==> src/rtl/icache_direct_if.sv <==
`default_nettype none
// +--------------------------------------------------------------------------+
// | icache_direct_if                                                         |
// | Refill bus between icache_direct and instruction memory (req/valid).     |
// | Rev 1.0                                                                  |
// +--------------------------------------------------------------------------+
interface icache_direct_if;
  logic        mem_req;
  logic [31:0] mem_addr;
  logic        mem_valid;
  logic [31:0] mem_rdata;

  modport master (
    output mem_req,
    output mem_addr,
    input  mem_valid,
    input  mem_rdata
  );

  modport slave (
    input  mem_req,
    input  mem_addr,
    output mem_valid,
    output mem_rdata
  );
endinterface
`default_nettype wire

==> src/rtl/icache_direct.sv <==
`default_nettype none
// +--------------------------------------------------------------------------+
// | icache_direct                                                            |
// | Direct-mapped read-only instruction cache with a one-word-per-beat line  |
// | refill FSM. Define ICACHE_STATS_EN to add hit_cnt/miss_cnt counters.     |
// | Rev 1.0                                                                  |
// +--------------------------------------------------------------------------+
module icache_direct #(
  parameter int LINES = 16,
  parameter int WORDS = 4
) (
  input  wire              clk,
  input  wire              rst,
  input  wire       [31:0] pc,
  input  wire              inst_ce,
  input  wire              flush,
  output logic      [31:0] instr,
  output logic             cache_hit,
`ifdef ICACHE_STATS_EN
  output logic      [31:0] hit_cnt,
  output logic      [31:0] miss_cnt,
`endif
  icache_direct_if.master  mem
);

  localparam int c_off_w  = $clog2(WORDS);
  localparam int c_idx_w  = $clog2(LINES);
  localparam int c_line_w = 30 - c_off_w;
  localparam int c_tag_w  = c_line_w - c_idx_w;
  localparam logic [31:0]        c_nop       = 32'h0000_0013;
  localparam logic [c_off_w-1:0] c_last_beat = c_off_w'(WORDS - 1);

  typedef enum logic [0:0] {
    IDLE   = 1'b0,
    REFILL = 1'b1
  } state_t;

  state_t r_state;
  state_t w_state_next;

  logic [LINES-1:0]    r_valid;
  logic [c_tag_w-1:0]  r_tag  [LINES];
  logic [31:0]         r_data [LINES][WORDS];
  logic [c_line_w-1:0] r_line;
  logic [c_off_w-1:0]  r_beat;
  logic                r_flushed;

  logic [c_line_w-1:0] w_pc_line;
  logic [c_off_w-1:0]  w_pc_off;
  logic [c_idx_w-1:0]  w_pc_idx;
  logic [c_tag_w-1:0]  w_pc_tag;
  logic [c_idx_w-1:0]  w_fill_idx;
  logic [c_tag_w-1:0]  w_fill_tag;
  logic                w_hit;
  logic                w_start;
  logic                w_beat_ok;
  logic                w_fill_done;
  logic                w_mem_req;
  logic [31:0]         w_mem_addr;
  logic                w_unused;

  assign w_pc_line  = pc[31:c_off_w+2];
  assign w_pc_off   = pc[c_off_w+1:2];
  assign w_pc_idx   = w_pc_line[c_idx_w-1:0];
  assign w_pc_tag   = w_pc_line[c_line_w-1:c_idx_w];
  assign w_fill_idx = r_line[c_idx_w-1:0];
  assign w_fill_tag = r_line[c_line_w-1:c_idx_w];
  assign w_unused   = ^pc[1:0];

  assign w_hit = inst_ce && r_valid[w_pc_idx] && (r_tag[w_pc_idx] == w_pc_tag)
                 && (r_state == IDLE);

  // Disabled fetch reports a hit with a NOP so the core never stalls on it.
  assign cache_hit = !inst_ce || w_hit;
  assign instr     = w_hit ? r_data[w_pc_idx][w_pc_off] : c_nop;

  always_comb begin
    w_state_next = r_state;
    w_start      = 1'b0;
    w_beat_ok    = 1'b0;
    w_fill_done  = 1'b0;
    w_mem_req    = 1'b0;
    w_mem_addr   = '0;
    case (r_state)
      IDLE: begin
        if (inst_ce && !w_hit) begin
          w_start      = 1'b1;
          w_state_next = REFILL;
        end
      end
      REFILL: begin
        w_mem_req  = 1'b1;
        w_mem_addr = {r_line, r_beat, 2'b00};
        if (mem.mem_valid) begin
          w_beat_ok = 1'b1;
          if (r_beat == c_last_beat) begin
            w_fill_done  = 1'b1;
            w_state_next = IDLE;
          end
        end
      end
      default: w_state_next = IDLE;
    endcase
  end

  assign mem.mem_req  = w_mem_req;
  assign mem.mem_addr = w_mem_addr;

  always_ff @(posedge clk or negedge rst) begin
    if (!rst) begin
      r_state   <= IDLE;
      r_beat    <= '0;
      r_line    <= '0;
      r_valid   <= '0;
      r_flushed <= 1'b0;
    end else begin
      r_state <= w_state_next;
      if (w_start) begin
        r_line    <= w_pc_line;
        r_beat    <= '0;
        r_flushed <= 1'b0;
      end
      if (w_beat_ok) begin
        r_beat <= r_beat + c_off_w'(1);
      end
      if (flush && (r_state == REFILL)) begin
        r_flushed <= 1'b1;
      end
      if (w_fill_done && !r_flushed && !flush) begin
        r_valid[w_fill_idx] <= 1'b1;
      end
      // A flush on the same edge as the last beat must win over the fill.
      if (flush) begin
        r_valid <= '0;
      end
    end
  end

  always_ff @(posedge clk) begin
    if (w_beat_ok) begin
      r_data[w_fill_idx][r_beat] <= mem.mem_rdata;
    end
    if (w_fill_done) begin
      r_tag[w_fill_idx] <= w_fill_tag;
    end
  end

`ifdef ICACHE_STATS_EN
  logic [31:0] r_hit_cnt;
  logic [31:0] r_miss_cnt;

  always_ff @(posedge clk or negedge rst) begin
    if (!rst) begin
      r_hit_cnt  <= '0;
      r_miss_cnt <= '0;
    end else begin
      if (w_hit) begin
        r_hit_cnt <= r_hit_cnt + 32'd1;
      end
      if (w_start) begin
        r_miss_cnt <= r_miss_cnt + 32'd1;
      end
    end
  end

  assign hit_cnt  = r_hit_cnt;
  assign miss_cnt = r_miss_cnt;
`endif

endmodule
`default_nettype wire

==> src/flat_wrapper.sv <==
// flat-port wrapper written by rule: the top's interface ports become plain ports
module icache_direct_flat 
#(
  parameter int LINES = 16,
  parameter int WORDS = 4
)
  (clk, rst, pc, inst_ce, flush, instr, cache_hit, mem_mem_req, mem_mem_addr, mem_mem_valid, mem_mem_rdata);
  icache_direct_if mem_i ();
  input  wire clk;
  input  wire rst;
  input  wire       [31:0] pc;
  input  wire inst_ce;
  input  wire flush;
  output logic      [31:0] instr;
  output logic cache_hit;
  output wire logic [$bits(mem_i.mem_req)-1:0] mem_mem_req;
  output wire logic [$bits(mem_i.mem_addr)-1:0] mem_mem_addr;
  input wire logic [$bits(mem_i.mem_valid)-1:0] mem_mem_valid;
  input wire logic [$bits(mem_i.mem_rdata)-1:0] mem_mem_rdata;
  assign mem_mem_req = mem_i.mem_req;
  assign mem_mem_addr = mem_i.mem_addr;
  assign mem_i.mem_valid = mem_mem_valid;
  assign mem_i.mem_rdata = mem_mem_rdata;
  icache_direct #(.LINES(LINES), .WORDS(WORDS)) u_core (.clk(clk), .rst(rst), .pc(pc), .inst_ce(inst_ce), .flush(flush), .instr(instr), .cache_hit(cache_hit), .mem(mem_i));
endmodule
==> config.mk <==
export PLATFORM = ihp-sg13g2
export DESIGN_NAME = icache_direct_flat
export DESIGN_NICKNAME = d
export VERILOG_FILES = /design/src/rtl/icache_direct_if.sv /design/src/rtl/icache_direct.sv /design/src/flat_wrapper.sv
export SDC_FILE = /design/constraint.sdc
export NUM_CORES = 2
export LEC_CHECK = 0
export BUFFER_PORTS_ARGS = -buffer_cell sg13g2_buf_2
export CORE_AREA = 17 17 662 665
export CTS_CLUSTER_DIAMETER = 150
export CTS_CLUSTER_SIZE = 6
export DETAILED_ROUTE_END_ITERATION = 12
export DIE_AREA = 0 0 679 682
export PLACE_DENSITY = 0.71
export SLEW_MARGIN = 0
export SYNTH_ARGS = -nofsm -noshare
export SYNTH_HDL_FRONTEND = slang
export SYNTH_SLANG_ARGS = --single-unit
==> constraint.sdc <==
create_clock -name clk -period 1.6 [get_ports clk]
set_input_delay 0.08 -clock clk [delete_from_list [all_inputs] [get_ports clk]]
set_output_delay 0.08 -clock clk [all_outputs]
set_load 0.02 [all_outputs]
==> flow_summary.json <==
{
  "clk_path_buf_depth": 4,
  "dieHeight_microns": 682,
  "drtIter0Drc": 3358,
  "fp.coreArea_sq_um": 414000,
  "stdcell_count": 11200,
  "tap_cells": 0,
  "ant_nets": 0,
  "status": "complete, but fails checks",
  "postLayoutCellArea_sq_um": 267000,
  "drv_fanout": 1,
  "violations": "max-fanout violations, negative setup slack",
  "synthCells": 7033,
  "r2r-start": "u_core.r_tag[4][16]",
  "grt_max_degree": 17,
  "slowest_delay_ps": 250,
  "grt_usage_pct": 12.3,
  "rsz0062_at_grt": "true",
  "clk_pin_slew_ps": 20,
  "initial_core_util_pct": 50.0,
  "critPathLaunchType": "flip-flop",
  "hold_path_class": "in2reg",
  "cts_made_buffers": 495,
  "tightest_slew_ps": 739,
  "first_pass_iters": 5,
  "vias": 68500,
  "grt_pass1_wl_microns": 652000,
  "gp_congestion": 0.455,
  "min_from": "flush",
  "syn_area_per_cell_sq_um": 29.4,
  "final_nets": 11200,
  "synthTopCellsByArea": "dfrbpq_1, mux2_1, mux4_1",
  "p_leak_nw": 11600,
  "path_class": "reg2out",
  "skew_ps": 14.6,
  "synth-main-ff-cell": "dfrbpq_1",
  "setup_ws_ps": -957,
  "period_share_pct": 160,
  "final.min_clock_period_ps": 2560,
  "cts-root-buf": "buf_16",
  "syn2layout_area_growth_pct": 28.8,
  "required_ps": 1520,
  "diodes": 0,
  "dpl.cell_count": 10500,
  "rows": 170,
  "synth_seq_cells": 2480,
  "drive_gt1_share_pct": 13.5,
  "cp-end-kind": "output pin",
  "htree_levels": 6,
  "place.port_buffers": 130,
  "crit_slowest_cell": "or4_1",
  "drc": 0,
  "dpl_cell_area_sq_um": 240000,
  "yosys.area.top_type": "dfrbpq_1",
  "grt-ovfl-total": 0,
  "netlist_area_sq_um": 207000,
  "antenna_found_initial": 5,
  "dieWidth_microns": 679,
  "avgViaCountPerCell": 6.13,
  "cts_tree": "built",
  "power_density_nw_per_um2": 824,
  "drv_slew": 0,
  "ys_seq_area_share_pct": 58.7,
  "wl_microns": 457000,
  "grt_pass1_vias": 74700,
  "crit_arrival_ps": 2480,
  "cts_sinks": 2480,
  "path_max_fanout": 7,
  "crit_start": "u_core.r_tag[4][16]",
  "synth.top_cell.area_share_pct": 58.7,
  "clock.fmax_ghz": 0.391,
  "synth.most_common_cell": "mux2_1",
  "hpwl_microns": 336000,
  "ir_drop_mv": 25.8,
  "hold_viol": 0,
  "die_area_sq_um": 463000,
  "insertion_delay_ps": 480,
  "ys_types": 31,
  "crit_chain": "mux4_1 -> mux2_1 -> a22oi_1 -> xnor2_1 -> or4_1 -> or4_1 -> buf_2 -> buf_16 -> buf_16 -> nor2_2 -> buf_8",
  "setup_viol": 65,
  "ys.warnings.count": 1,
  "slew_headroom_pct": 70.5,
  "wire_per_inst_microns": 40.9,
  "boundaryPins": 135,
  "max_cap_violations": 0,
  "yosys-top-cells-count": "mux2_1, dfrbpq_1, mux4_1"
}
## layer usage
layer	part of all wire, %	up-vias	track usage (%)	wire length (microns)
Metal1	-	34700	-	-
Metal4	1.8	21	0.252	8160
Metal5	0.053	-	0	240
Metal2	52	32900	28.8	237000
Metal3	46	911	21.0	212000
## critical path, delay by kind of cell (launching register included)
kind	cells	cell delay, ps
muxes	2	320
AOI/OAI and AO/OA	1	190
DFF	1	190
xor gates and xnor gates	1	230
buffers and inverters	4	420
and+or+nand+nor	3	650
## power breakdown
part | switching, W | internal [W] | total [W]
combinational | 0.0111 | 0.0196 | 0.0307
sequential | 0.00749 | 0.112 | 0.120
clock | 0.0214 | 0.0479 | 0.0693
total | 0.0399 | 0.180 | 0.220
## sequential cells by signal, summed over array words and instances (netlist names)
register,count
u_core.r_data,2048
u_core.r_line,28
u_core.r_tag,384
u_core.r_beat,2
u_core.r_flushed,1
u_core.r_state,1
u_core.r_valid,16
## cell type report
cell class / count / area (sq um)
clock buffer: 529 / 24000
clock inverter: 1 / 10.9
fill: 17600 / 148000
inverter: 15 / 83.5
multi-input combinational: 3689 / 78200
sequential: 2480 / 122000
tie: 2434 / 17700
timing repair buffer: 2029 / 25200
## cell families after synthesis
family          after synthesis  share of synthesized area, %
compound gates              105                         0.481
xor+xnor                     35                         0.245
buf+inv                     862                          3.65
flops                      2480                          58.7
mux                        3266                          35.8
other cells                   2                       0.00701
simple gates                283                          1.13
## layout by cell type (no fill, tap or decap), drive strengths merged
cell,synthesis,routed
o21ai,28,28
and3,1,1
nor2b,21,21
mux2,2524,2524
buf,847,2498
nand3,9,9
or2,6,6
tielo,1,2
nor4,2,2
xnor2,30,30
nor2,101,101
inv,15,16
nand2b,41,41
nand2,50,50
a221oi,3,3
and2,41,41
a22oi,15,15
a21oi,59,59
dfrbpq,2480,2480
nand4,8,8
mux4,742,742
dlygate4sd3,0,60
or4,2,2
xor2,5,5
tiehi,1,2432
nor3,1,1
## final timing paths
check / depth (start not counted) / slack, ps / endpoint
min: 3 / 190 / u_core.r_valid[13]
max in group asynchronous: 4 / 850 / u_core.r_valid[11]
min reg2reg: 1 / 310 / u_core.r_data[13][114]
min in group asynchronous: 2 / 260 / u_core.r_line[22]
max: 11 / -960 / instr[8]
max reg2reg: 13 / -650 / u_core.r_line[9]
## per-stage QoR
step           TNS, ps  hold WS [ps]  utilization, %  worst slack, ps  total power, W
2_1_floorplan    -5500           177               -             -166           0.139
3_3_place_gp    -75350           252            57.9             -902           0.148
3_5_place_dp    -94220           252            57.9            -1030           0.150
4_1_cts         -58450          18.8            64.2            -1210           0.219
5_1_grt         -66840          32.2            64.4            -1310           0.226
6_report        -48830           187            64.4             -957           0.220
## timing repair
item                                    4_1_cts  5_1_grt
hold buffers                                 60        0
resized for setup                            94       91
pin swaps                                    20       13
setup buffers                                23       24
endpoints found under the setup margin      952     1480
hold endpoints to repair                    850        0
(Power assumes the default switching activity.)
